==> config.mk <==
export PLATFORM = ihp-sg13g2
export DESIGN_NAME = sync_frames_n
export DESIGN_NICKNAME = d
export VERILOG_FILES = /design/src/rtl/sync_frames_pkg.sv /design/src/rtl/sync_frames_edge.sv /design/src/rtl/sync_frames_n.sv
export SDC_FILE = /design/constraint.sdc
export NUM_CORES = 1
export LEC_CHECK = 0
export BUFFER_PORTS_ARGS = -buffer_cell sg13g2_buf_2
export CORE_UTILIZATION = 57
export CTS_CLUSTER_SIZE = 4
export DETAILED_ROUTE_END_ITERATION = 10
export GPL_ROUTABILITY_DRIVEN = 0
export PLACE_DENSITY = 0.91
export SLEW_MARGIN = 5
export SYNTH_ARGS = -nofsm -noshare
export SYNTH_HDL_FRONTEND = slang
export SYNTH_SLANG_ARGS = --single-unit
==> constraint.sdc <==
create_clock -name clk -period 2.5 [get_ports clk]
set_input_delay 0.25 -clock clk [delete_from_list [all_inputs] [get_ports clk]]
set_output_delay 0.25 -clock clk [all_outputs]
set_load 0.01 [all_outputs]
==> src/rtl/sync_frames_pkg.sv <==
// sync_frames_pkg
// Shared types and default sizes for the parametrised frame synchroniser.
// Contents:
//   state_t        - controller state (IDLE, ARMED, COLLECT), 2 bits
//   NCHN_DEFAULT   - default number of sensor channels
//   TMO_W_DEFAULT  - default width of the timeout value and cycle counter
// Optional feature macro used by the top level: SYNC_FRAMES_SKEW_EN
package sync_frames_pkg;

  typedef enum logic [1:0] {
    IDLE    = 2'd0,
    ARMED   = 2'd1,
    COLLECT = 2'd2
  } state_t;

  localparam int NCHN_DEFAULT  = 4;
  localparam int TMO_W_DEFAULT = 16;

endpackage

==> src/rtl/sync_frames_edge.sv <==
// sync_frames_edge
// Falling-edge detector for the active-low external trigger. The trigger is
// registered once into a history flop, and the detected edge is registered
// again, so o_trigs is a clean single-cycle pulse one cycle after the first
// clock edge that samples i_trig low.
// Ports:
//   clk     - clock, all logic on posedge
//   rst     - asynchronous active-high reset
//   i_trig  - active-low trigger input
//   o_trigs - registered single-cycle falling-edge pulse
module sync_frames_edge (
  input  logic clk,
  input  logic rst,
  input  logic i_trig,
  output logic o_trigs
);

  logic r_trig_d;
  logic r_trigs;
  logic w_edge;

  // History resets to 0 so a trigger held low out of reset never looks like
  // a falling edge; this is what gives the free-running mode.
  assign w_edge = r_trig_d & ~i_trig;

  // Trigger history and registered edge pulse.
  always_ff @(posedge clk or posedge rst) begin
    if (rst) begin
      r_trig_d <= 1'b0;
      r_trigs  <= 1'b0;
    end else begin
      r_trig_d <= i_trig;
      r_trigs  <= w_edge;
    end
  end

  assign o_trigs = r_trigs;

endmodule

==> src/rtl/sync_frames_n.sv <==
// sync_frames_n
// Aligns frame-start pulses from NCHN sensor channels to an external trigger.
// After a trigger arms the block, the first enabled channel that reports vact
// causes one simultaneous sync pulse on every enabled channel; the remaining
// channels' vacts are then swallowed until all have reported, a programmable
// timeout expires, or a new trigger re-arms the block. Channels not waiting
// on a trigger pass their vact straight through with one cycle of latency.
// Ports:
//   clk     - clock, all logic on posedge
//   rst     - asynchronous active-high reset
//   trig    - active-low trigger (held low for free-running mode)
//   vacts   - per-channel single-cycle frame-start pulses
//   enchn   - per-channel enables
//   tmo     - timeout in clk cycles, 0 disables the timeout
//   first   - pulse: first enabled vact after arming
//   sync    - per-channel sync pulses
//   busy    - high while ARMED or COLLECT
//   timeout - pulse when a collection is aborted by the timeout
//   missed  - channels still pending at abort or re-arm (held)
//   skew    - cycles from first to the last pending vact
// Optional feature: define SYNC_FRAMES_SKEW_EN to drive skew; otherwise skew
// is tied to zero. The port list is the same in both builds.
module sync_frames_n
  import sync_frames_pkg::*;
#(
  parameter int NCHN  = NCHN_DEFAULT,
  parameter int TMO_W = TMO_W_DEFAULT
) (
  input  logic             clk,
  input  logic             rst,
  input  logic             trig,
  input  logic [NCHN-1:0]  vacts,
  input  logic [NCHN-1:0]  enchn,
  input  logic [TMO_W-1:0] tmo,
  output logic             first,
  output logic [NCHN-1:0]  sync,
  output logic             busy,
  output logic             timeout,
  output logic [NCHN-1:0]  missed,
  output logic [TMO_W-1:0] skew
);

  logic             w_trigs;
  logic             w_rearm;
  logic [NCHN-1:0]  w_pend;
  logic [NCHN-1:0]  w_hit;
  logic [NCHN-1:0]  w_remain;
  logic [NCHN-1:0]  w_pass;
  logic             w_tmo_hit;
  logic             w_done_armed;
  logic             w_done_collect;

  state_t           r_state;
  logic [NCHN-1:0]  r_pending;
  logic [TMO_W-1:0] r_counter;
  logic             r_first;
  logic [NCHN-1:0]  r_sync;
  logic             r_busy;
  logic             r_timeout;
  logic [NCHN-1:0]  r_missed;

  sync_frames_edge u_edge (
    .clk     (clk),
    .rst     (rst),
    .i_trig  (trig),
    .o_trigs (w_trigs)
  );

  // A trigger with no channel enabled has nothing to wait for and is ignored.
  assign w_rearm = w_trigs & (|enchn);

  // Pending is always masked by the live enables, so a channel disabled
  // mid-operation silently drops out and is never reported as missed.
  assign w_pend   = r_pending & enchn;
  assign w_hit    = vacts & w_pend;
  assign w_remain = w_pend & ~vacts;
  assign w_pass   = enchn & vacts & ~w_pend;

  // The counter reads tmo-1 while the vacts of the last allowed cycle are
  // sampled, so the timeout pulse lands exactly tmo cycles after first.
  // The >= keeps a run from escaping if tmo is lowered mid-collection.
  assign w_tmo_hit = (tmo != '0) && (r_counter >= (tmo - TMO_W'(1)));

  assign w_done_armed   = !w_rearm && (r_state == ARMED) && (|w_hit) &&
                          (w_remain == '0);
  assign w_done_collect = !w_rearm && (r_state == COLLECT) && (w_remain == '0);

  // Controller: state, pending set, cycle counter and all registered outputs.
  // A re-arm takes priority over everything; a vact arriving in the same
  // cycle is judged against the new pending set, so it neither passes
  // through nor counts as the first vact.
  always_ff @(posedge clk or posedge rst) begin
    if (rst) begin
      r_state   <= IDLE;
      r_pending <= '0;
      r_counter <= '0;
      r_first   <= 1'b0;
      r_sync    <= '0;
      r_busy    <= 1'b0;
      r_timeout <= 1'b0;
      r_missed  <= '0;
    end else begin
      r_first   <= 1'b0;
      r_timeout <= 1'b0;
      r_sync    <= w_pass;
      r_pending <= w_pend;
      if (w_rearm) begin
        if (r_state == COLLECT) begin
          r_missed <= w_pend;
        end
        r_state   <= ARMED;
        r_busy    <= 1'b1;
        r_pending <= enchn;
        r_counter <= '0;
        r_sync    <= '0;
      end else begin
        case (r_state)
          IDLE: begin
            r_busy <= 1'b0;
          end
          ARMED: begin
            if (|w_hit) begin
              r_first   <= 1'b1;
              r_sync    <= enchn;
              r_pending <= w_remain;
              r_counter <= '0;
              if (w_remain == '0) begin
                r_state  <= IDLE;
                r_busy   <= 1'b0;
                r_missed <= '0;
              end else begin
                r_state <= COLLECT;
                r_busy  <= 1'b1;
              end
            end else if (w_pend == '0) begin
              // Every armed channel was disabled before any fired.
              r_state <= IDLE;
              r_busy  <= 1'b0;
            end
          end
          COLLECT: begin
            r_pending <= w_remain;
            if (r_counter != '1) begin
              r_counter <= r_counter + TMO_W'(1);
            end
            if (w_remain == '0) begin
              r_state  <= IDLE;
              r_busy   <= 1'b0;
              r_missed <= '0;
            end else if (w_tmo_hit) begin
              r_timeout <= 1'b1;
              r_missed  <= w_remain;
              r_pending <= '0;
              r_state   <= IDLE;
              r_busy    <= 1'b0;
            end
          end
          default: begin
            r_state   <= IDLE;
            r_busy    <= 1'b0;
            r_pending <= '0;
          end
        endcase
      end
    end
  end

`ifdef SYNC_FRAMES_SKEW_EN
  logic [TMO_W-1:0] r_skew;

  // Skew is loaded only on normal completion; timeouts and re-arms keep the
  // last measured value. Completing straight from ARMED means all channels
  // fired together.
  always_ff @(posedge clk or posedge rst) begin
    if (rst) begin
      r_skew <= '0;
    end else if (w_done_armed) begin
      r_skew <= '0;
    end else if (w_done_collect) begin
      r_skew <= r_counter;
    end
  end

  assign skew = r_skew;
`else
  assign skew = '0;
`endif

  assign first   = r_first;
  assign sync    = r_sync;
  assign busy    = r_busy;
  assign timeout = r_timeout;
  assign missed  = r_missed;

endmodule

==> results of run 1 <==
-- layer usage --
| layer | global-route usage | vias to the layer above | share of wire | wire length (um) |
|---|---|---|---|---|
| Metal1 | - | 1365 | - | - |
| Metal2 | 0.206 | 1171 | 0.54 | 5080 |
| Metal3 | 0.124 | 64 | 0.44 | 4090 |
| Metal4 | 0 | 0 | 0.025 | 239 |
| Metal5 | 0 | - | 0 | 0 |
-- kinds of logic after synthesis --
| logic type | after synthesis |
|---|---|
| compound gates | 78 |
| xor+xnor | 13 |
| buf+inv | 44 |
| flops | 35 |
| mux | 8 |
| other cells | 1 |
| simple gates | 178 |
-- how the worst max path moves through the flow --
stage                            to  slack [ns]  cells past startpoint
final                     missed[3]        0.44                     10
after global routing      missed[3]        0.33                     10
after CTS                 missed[3]        0.42                     10
after detailed placement  missed[2]        0.19                     10
after global placement    missed[2]        0.28                     10
after floorplan           missed[0]        0.55                     11
-- state kept, by name, indices dropped and copies added, names as in the netlist --
| name | cells |
|---|---|
| first | 1 |
| r_counter | 16 |
| timeout | 1 |
| busy | 1 |
| u_edge.o_trigs | 1 |
| sync | 4 |
| missed | 4 |
| r_state | 2 |
| r_pending | 4 |
| u_edge.r_trig_d | 1 |
-- where the power goes --
part / total (W) / internal (W) / switching, W
combinational: 0.000136 / 0.0000544 / 0.0000811
clock: 0.000270 / 0.000138 / 0.000132
sequential: 0.000790 / 0.000781 / 0.00000967
total: 0.00120 / 0.000973 / 0.000223
-- worst reg2reg max path, delay by kind of cell (launching register included) --
family           cells  stage delay, ns
AND/OR/NAND/NOR      7            1.23
XOR/XNOR             1            0.13
flip-flops           1            0.25
AO/OA/AOI/OAI        1            0.18
-- cells in the mapped netlist (all sizes together) --
| cell | n | area share |
|---|---|---|
| and3 | 3 | 0.0079 |
| xnor2 | 6 | 0.018 |
| tielo | 1 | 0.0015 |
| dfrbpq | 35 | 0.36 |
| a21oi | 21 | 0.041 |
| and2 | 8 | 0.015 |
| or2 | 5 | 0.0094 |
| nand3 | 18 | 0.034 |
| nand2 | 26 | 0.039 |
| nor3 | 10 | 0.020 |
| nor2b | 12 | 0.023 |
| nand4 | 6 | 0.014 |
| nor2 | 42 | 0.063 |
| nand3b | 3 | 0.0079 |
| o21ai | 30 | 0.056 |
| xor2 | 7 | 0.021 |
| or3 | 2 | 0.0053 |
| a21o | 6 | 0.016 |
| nand2b | 26 | 0.049 |
| mux2 | 8 | 0.030 |
| or4 | 6 | 0.018 |
| nor4 | 8 | 0.027 |
| a22oi | 7 | 0.016 |
| buf | 24 | 0.040 |
| inv | 20 | 0.023 |
| and4 | 3 | 0.0090 |
| a221oi | 14 | 0.042 |
-- metrics by stage --
stage	cell area (sq um)	hold slack, ns	utilization	worst slack, ns
6_report	5350	0.122	0.671	0.436
5_1_grt	5350	0.0988	0.671	0.331
4_1_cts	5350	0.112	0.671	0.425
3_5_place_dp	5190	0.250	0.651	0.193
3_3_place_gp	5190	0.255	0.651	0.285
2_1_floorplan	4940	0.243	-	0.548
-- final cells by class --
class,count,area [sq um],area share
Multi-Input combinational cell,277,2810,0.525
Sequential cell,35,1710,0.321
Timing Repair Buffer,52,445,0.0831
Clock buffer,9,131,0.0244
Tie cell,16,116,0.0217
Inverter,20,109,0.0204
Clock inverter,5,27.2,0.00509
==> results.yml, run 1 <==
run_status:
  status: "finished clean"
die:
  coreArea_sq_um: 7970
  num_rows: 23
  n_tap_cell: 0
  ios: 54
  die_w_um: 127
  die_area_sq_um: 16100
  fp.dieH_um: 127
  initial_core_util: 0.606
setup_path:
  cp-startpoint: "tmo[4]"
  r2r-end: "r_counter[7]"
  crit_required_ns: 2.60
  critPathSlowestCell: "a221oi_1"
  cp-end-kind: "flip-flop"
  start_kind: "input port"
  ff2ff_path_depth: 9
  r2r_slack_ns: 0.60
  slowest_delay_ns: 0.39
  path_cells: "buf_2, or4_1, or3_1, nor4_2, or3_1, o21ai_1, a21oi_2, a221oi_1, a221oi_1, mux2_1"
  rr_startpoint: "r_counter[0]"
  path_class: "input port to flip-flop"
  cp.arrival_ns: 2.17
  cp_max_fo: 8
  cp_top_family: "simple AND/OR/NAND/NOR gates"
  crit_buf_inv: 1
routing:
  postRouteAntennaNets: 0
  wl_per_cell_um: 22.7
  wirelength_mm: 9.41
  viasPerCell: 6.28
  drtPass1Iterations: 4
  dr.first_iter.drc_count: 102
  drcViolationCount: 0
  vias: 2600
timing:
  finalClockSkew_ns: 0.00550
  min_period_ns: 2.06
  final_max_slew_viol_count: 0
  hold_viol_final: 0
  period_share: 0.826
  finalSetupTns_ns: 0
  fanout_violations: 0
  max_freq_ghz: 0.484
  setup-violations-final: 0
  rsz0062_at_grt: "no"
  relSlewSlack: 0.836
  worstMarginPinSlew_ns: 0.412
yosys:
  synth_xor_area_frac: 0.0391
  syn-instance-count: 357
  synth_area_sq_um: 4830
  synth_comb_area_leader: "simple AND/OR/NAND/NOR gates"
  synthMuxAreaShare: 0.0304
  synth_compound_area_frac: 0.171
  synth_cell_types: 34
  yosys_warnings: 1
  synth-seq-cells: 35
  synthSimpleGateAreaFrac: 0.341
  synth_area_per_cell_sq_um: 13.5
  yosysSeqAreaShare: 0.355
finish:
  fin_cells: 414
  layout_common_cells: "42 x nor2_1, 37 x buf_2, 35 x dfrbpq_1, 30 x o21ai_1"
  area_growth_pct: 10.7
  fillers: 425
  n_antenna_cell: 0
  nets: 438
  layout_commonest_cell: "nor2_1"
  drive_gt1_frac: 0.130
grt:
  antenna_found_initial: 0
  grt_pass1_vias: 2547
  overflow: 0
  grt.total_usage: 0.0801
  grt_max_degree: 9
  grt_pass1_wl_mm: 15.1
clock_tree:
  clk_path_buf_depth: 2
  clkLatencyLatePin_ns: 0.22
  cts.sinks: 35
  path_clk_slew_ns: 0.04
  root_buffer: "buf_4"
  ctsResizeCount: 0
  h-tree-depth: 3
  cts_hold_buf: 0
  cts_setup_buffers: 0
  cts_made_buffers: 9
  cts_tree: "built"
job:
  max-cap-violations: 0
min_path:
  min_to: "u_edge.r_trig_d"
  hp-start: "trig"
  hold_path_depth: 1
  holdCritPathClass: "input port to flip-flop"
pwr:
  p_leak_nw: 185
  peakVddDrop_uv: 2150
  power.total_w: 0.00120
  powerDensity_nw_per_um2: 224
placed_design:
  dp_cells: 400
  io_buffers: 37
  hpwlAfterDp_mm: 7.71
(Power assumes the default switching activity.)
==> run 2, diff against run 1 <==
==> constraint.sdc (replaced) <==
create_clock -name clk -period 2.1 [get_ports clk]
set_input_delay 0.21 -clock clk [delete_from_list [all_inputs] [get_ports clk]]
set_output_delay 0.21 -clock clk [all_outputs]
set_load 0.01 [all_outputs]
==> results.yml, run 2 (synthesis gave the netlist of run 1 again) <==
clock_tree:
  root_buffer: "buf_4"
  h-tree-depth: 3
  path_clk_slew_ns: 0.04
  cts_made_buffers: 9
  cts_tree: "built"
  clk_path_buf_depth: 2
  ctsResizeCount: 0
  clkLatencyLatePin_ns: 0.22
  cts.sinks: 35
timing:
  period_share: 0.927
  finalClockSkew_ns: 0.00574
  final_max_slew_viol_count: 0
  setup-violations-final: 0
  max_freq_ghz: 0.514
  finalWorstSetupSlack_ns: 0.153
  relSlewSlack: 0.862
  worstMarginPinSlew_ns: 0.347
  hold_viol_final: 0
  rsz0062_at_grt: "no"
  fanout_violations: 0
  min_period_ns: 1.95
setup_path:
  r2r-end: "missed[2]"
  r2r_slack_ns: 0.28
  crit_buf_inv: 4
  slowest_delay_ns: 0.23
  ff2ff_path_depth: 10
  path_class: "input port to flip-flop"
  path_cells: "buf_2, or4_1, buf_4, or3_1, buf_1, o21ai_1, a21oi_1, o21ai_1, a21oi_2, a221oi_1, a221oi_1, buf_2, mux2_1"
  cp_top_family: "compound AO/OA/AOI/OAI gates"
  cp-end-kind: "flip-flop"
  cp_max_fo: 7
  rr_startpoint: "r_counter[0]"
  cp.arrival_ns: 2.05
  start_kind: "input port"
  critPathSlowestCell: "or4_1"
  crit_required_ns: 2.20
placed_design:
  io_buffers: 37
  hpwlAfterDp_mm: 7.62
  placed_area_sq_um: 5270
  dp_worst_setup_slack_ns: -0.128
  dp_cells: 410
die:
  n_tap_cell: 0
  ios: 54
  die_w_um: 127
  num_rows: 23
  fp.dieH_um: 127
  die_area_sq_um: 16100
  initial_core_util: 0.606
  coreArea_sq_um: 7970
pwr:
  peakVddDrop_uv: 5350
  p_leak_nw: 184
  powerDensity_nw_per_um2: 263
routing:
  wl_per_cell_um: 22.2
  viasPerCell: 6.31
  wirelength_mm: 9.44
  postRouteAntennaNets: 0
  drtPass1Iterations: 4
  vias: 2682
  drcViolationCount: 0
  dr.first_iter.drc_count: 154
finish:
  top_register: "r_counter"
  n_antenna_cell: 0
  nets: 449
  drive_gt1_frac: 0.132
  design_area_sq_um: 5440
  layout_common_cells: "42 x nor2_1, 38 x buf_2, 35 x dfrbpq_1, 30 x o21ai_1"
  largest_register_ff_count: 16
  fin_cells: 425
  area_growth_pct: 12.6
  layout_commonest_cell: "nor2_1"
grt:
  antenna_found_initial: 0
  overflow: 0
  grt_max_degree: 9
  grt_pass1_wl_mm: 15.5
  grt.total_usage: 0.0821
  grt_pass1_vias: 2724
min_path:
  hp-start: "trig"
  min_to: "u_edge.r_trig_d"
  hold_path_depth: 1
  holdCritPathClass: "input port to flip-flop"
run_status:
  status: "finished clean"
job:
  max-cap-violations: 0
run 2: cell count changes in the layout (fill, tap and decap cells not counted), sizes merged:
cell,before,now
buf,61,72
run 2: worst max-delay path by stage:
stage,slack [ns],startpoint,depth (start not counted),to
finish,0.15,tmo[1],13,missed[2]
global route,0.05,tmo[1],12,missed[2]
CTS,0.11,tmo[1],11,missed[3]
detailed placement,-0.13,tmo[1],11,missed[3]
global placement,0.008,tmo[1],11,missed[0]
floorplan,0.19,tmo[4],11,missed[0]
run 2: timing repair:
item                                    CTS  global route
endpoints found under the hold margin     0             0
setup buffers                             0             1
endpoints found under the setup margin    0             4
hold buffers                              0             0
run 2: cell type report:
class                      count  area [sq um]
clock buffer                   9           131
clock inverter                 5          27.2
fill                         398          2530
inverter                      20           109
multi-input combinational    277          2810
sequential                    35          1710
tie                           16           116
timing repair buffer          63           533
run 2: power by group:
part	internal (W)	switching [W]	total, W
Combinational	0.0000669	0.0000975	0.000164
Sequential	0.000929	0.0000117	0.000941
Clock	0.000164	0.000159	0.000324
Total	0.00116	0.000269	0.00143
run 2: per-layer routing:
layer / GRT usage / up-vias / routed length, um
Metal1: - / 1387 / -
Metal2: 0.209 / 1210 / 4960
Metal3: 0.127 / 82 / 4030
Metal4: 0.00147 / 3 / 420
Metal5: 0 / - / 28
run 2: through the flow:
| stage | util | hold WS (ns) | TNS (ns) | total power, W |
|---|---|---|---|---|
| 3_3_place_gp | 0.661 | 0.254 | 0 | 0.00111 |
| 6_report | 0.682 | 0.0874 | 0 | 0.00143 |
| 3_5_place_dp | 0.661 | 0.250 | -0.496 | 0.00111 |
| 2_1_floorplan | - | 0.242 | 0 | 0.00105 |
| 4_1_cts | 0.681 | 0.0760 | 0 | 0.00143 |
| 5_1_grt | 0.682 | 0.0653 | 0 | 0.00148 |
==> run 3, diff against run 2 <==
--- a/config.mk
+++ b/config.mk
@@ -6,6 +6,8 @@
 export NUM_CORES = 1
 export LEC_CHECK = 0
 export BUFFER_PORTS_ARGS = -buffer_cell sg13g2_buf_2
+export CAP_MARGIN = 20
+export CORE_MARGIN = 25
 export CORE_UTILIZATION = 57
 export CTS_CLUSTER_SIZE = 4
 export DETAILED_ROUTE_END_ITERATION = 10
==> results.yml, run 3 (synthesis gave the netlist of run 1 again) <==
pwr:
  powerDensity_nw_per_um2: 261
  peakVddDrop_uv: 4240
  p_leak_nw: 182
grt:
  grt_max_degree: 9
  antenna_found_initial: 0
  grt_pass1_wl_mm: 15.9
  grt_pass1_vias: 2688
  grt.total_usage: 0.0680
  overflow: 0
die:
  n_tap_cell: 0
  die_area_sq_um: 20200
  coreArea_sq_um: 7930
  num_rows: 23
  ios: 54
  initial_core_util: 0.609
  die_w_um: 142
  fp.dieH_um: 142
finish:
  final-seq-area_sq_um: 1710
  fillers: 393
  layout_commonest_cell: "nor2_1"
  design_area_sq_um: 5440
  nets: 448
  fin_cells: 424
  area_growth_pct: 12.6
  largest_register_ff_count: 16
  drive_gt1_frac: 0.130
  layout_common_cells: "42 x nor2_1, 37 x buf_2, 35 x dfrbpq_1, 30 x o21ai_1"
  multiInputGateArea_sq_um: 2810
  n_antenna_cell: 0
  top_register: "r_counter"
clock_tree:
  root_buffer: "buf_4"
  cts_hold_buf: 0
  cts_tree: "built"
  cts_setup_buffers: 0
  h-tree-depth: 3
  cts.sinks: 35
  cts_made_buffers: 9
  clkLatencyLatePin_ns: 0.22
  ctsResizeCount: 0
  clk_path_buf_depth: 2
  path_clk_slew_ns: 0.04
timing:
  relSlewSlack: 0.842
  worstMarginPinSlew_ns: 0.396
  fanout_violations: 0
  finalWorstSetupSlack_ns: 0.117
  min_period_ns: 1.98
  rsz0062_at_grt: "no"
  finalClockSkew_ns: 0.00596
  hold_viol_final: 0
  setup-violations-final: 0
  final_max_slew_viol_count: 0
  period_share: 0.944
  max_freq_ghz: 0.504
min_path:
  holdCritPathClass: "input port to flip-flop"
placed_design:
  dp_cells: 410
  placed_area_sq_um: 5280
  hpwlAfterDp_mm: 8.03
  io_buffers: 37
  dp_worst_setup_slack_ns: -0.115
setup_path:
  cp.arrival_ns: 2.08
  cp_max_fo: 8
  cp-end-kind: "flip-flop"
  path_class: "input port to flip-flop"
  start_kind: "input port"
  crit_required_ns: 2.20
routing:
  postRouteAntennaNets: 0
  wl_per_cell_um: 22.9
  drtPass1Iterations: 4
  vias: 2716
  dr.first_iter.drc_count: 177
  viasPerCell: 6.41
  drcViolationCount: 0
  wirelength_mm: 9.70
job:
  max-cap-violations: 0
run_status:
  status: "finished clean"
-- run 3: cell types whose count changed in the layout (fill, tap and decap cells not counted) --
cell / before / now
buf_2: 38 / 37
buf_4: 10 / 9
buf_8: 0 / 1
-- run 3: where the power goes --
part	internal [W]	switching (W)	total, W
sequential	0.000929	0.0000113	0.000941
combinational	0.0000672	0.0000974	0.000165
clock	0.000164	0.000151	0.000315
-- run 3: routing by layer --
layer,global-route usage,wire [um],vias to the layer above
Metal3,0.104,4300,117
Metal1,-,-,1381
Metal2,0.176,4920,1218
Metal5,0,0,-
Metal4,0,475,0
-- run 3: final cells by class --
type	count	area share
Tie cell	16	0.0214
Inverter	20	0.0200
Clock inverter	5	0.00501
Sequential cell	35	0.315
Clock buffer	9	0.0240
Multi-Input combinational cell	277	0.516
Timing Repair Buffer	62	0.0981
-- run 3: worst max-delay path, cell delays in order --
cell and delay [ns]:
buf_2 0.07, or4_1 0.33, buf_1 0.13, o21ai_1 0.12
a21o_1 0.13, and4_1 0.17, o21ai_1 0.08, a21oi_2 0.09
a221oi_1 0.11, a221oi_1 0.38, mux2_1 0.25
-- run 3: through the flow --
step | setup TNS, ns | hold slack [ns] | total power (W) | util
after floorplan | 0 | 0.242 | 0.00105 | -
after global placement | -0.0795 | 0.248 | 0.00111 | 0.666
after detailed placement | -0.441 | 0.248 | 0.00111 | 0.666
after CTS | 0 | 0.0819 | 0.00142 | 0.686
after global routing | 0 | 0.0672 | 0.00148 | 0.686
final | 0 | 0.0874 | 0.00142 | 0.686
-- run 3: final timing paths --
path / startpoint / end / slack, ns / cells past startpoint
setup / recovery: tmo[0] / missed[3] / 0.12 / 11
hold / removal: trig / u_edge.r_trig_d / 0.09 / 1
setup reg to reg: r_counter[2] / missed[3] / 0.22 / 9
hold reg to reg: u_edge.r_trig_d / u_edge.o_trigs / 0.26 / 1
max in group asynchronous: rst / r_counter[4] / 1.23 / 4
min in group asynchronous: rst / u_edge.r_trig_d / 0.34 / 2
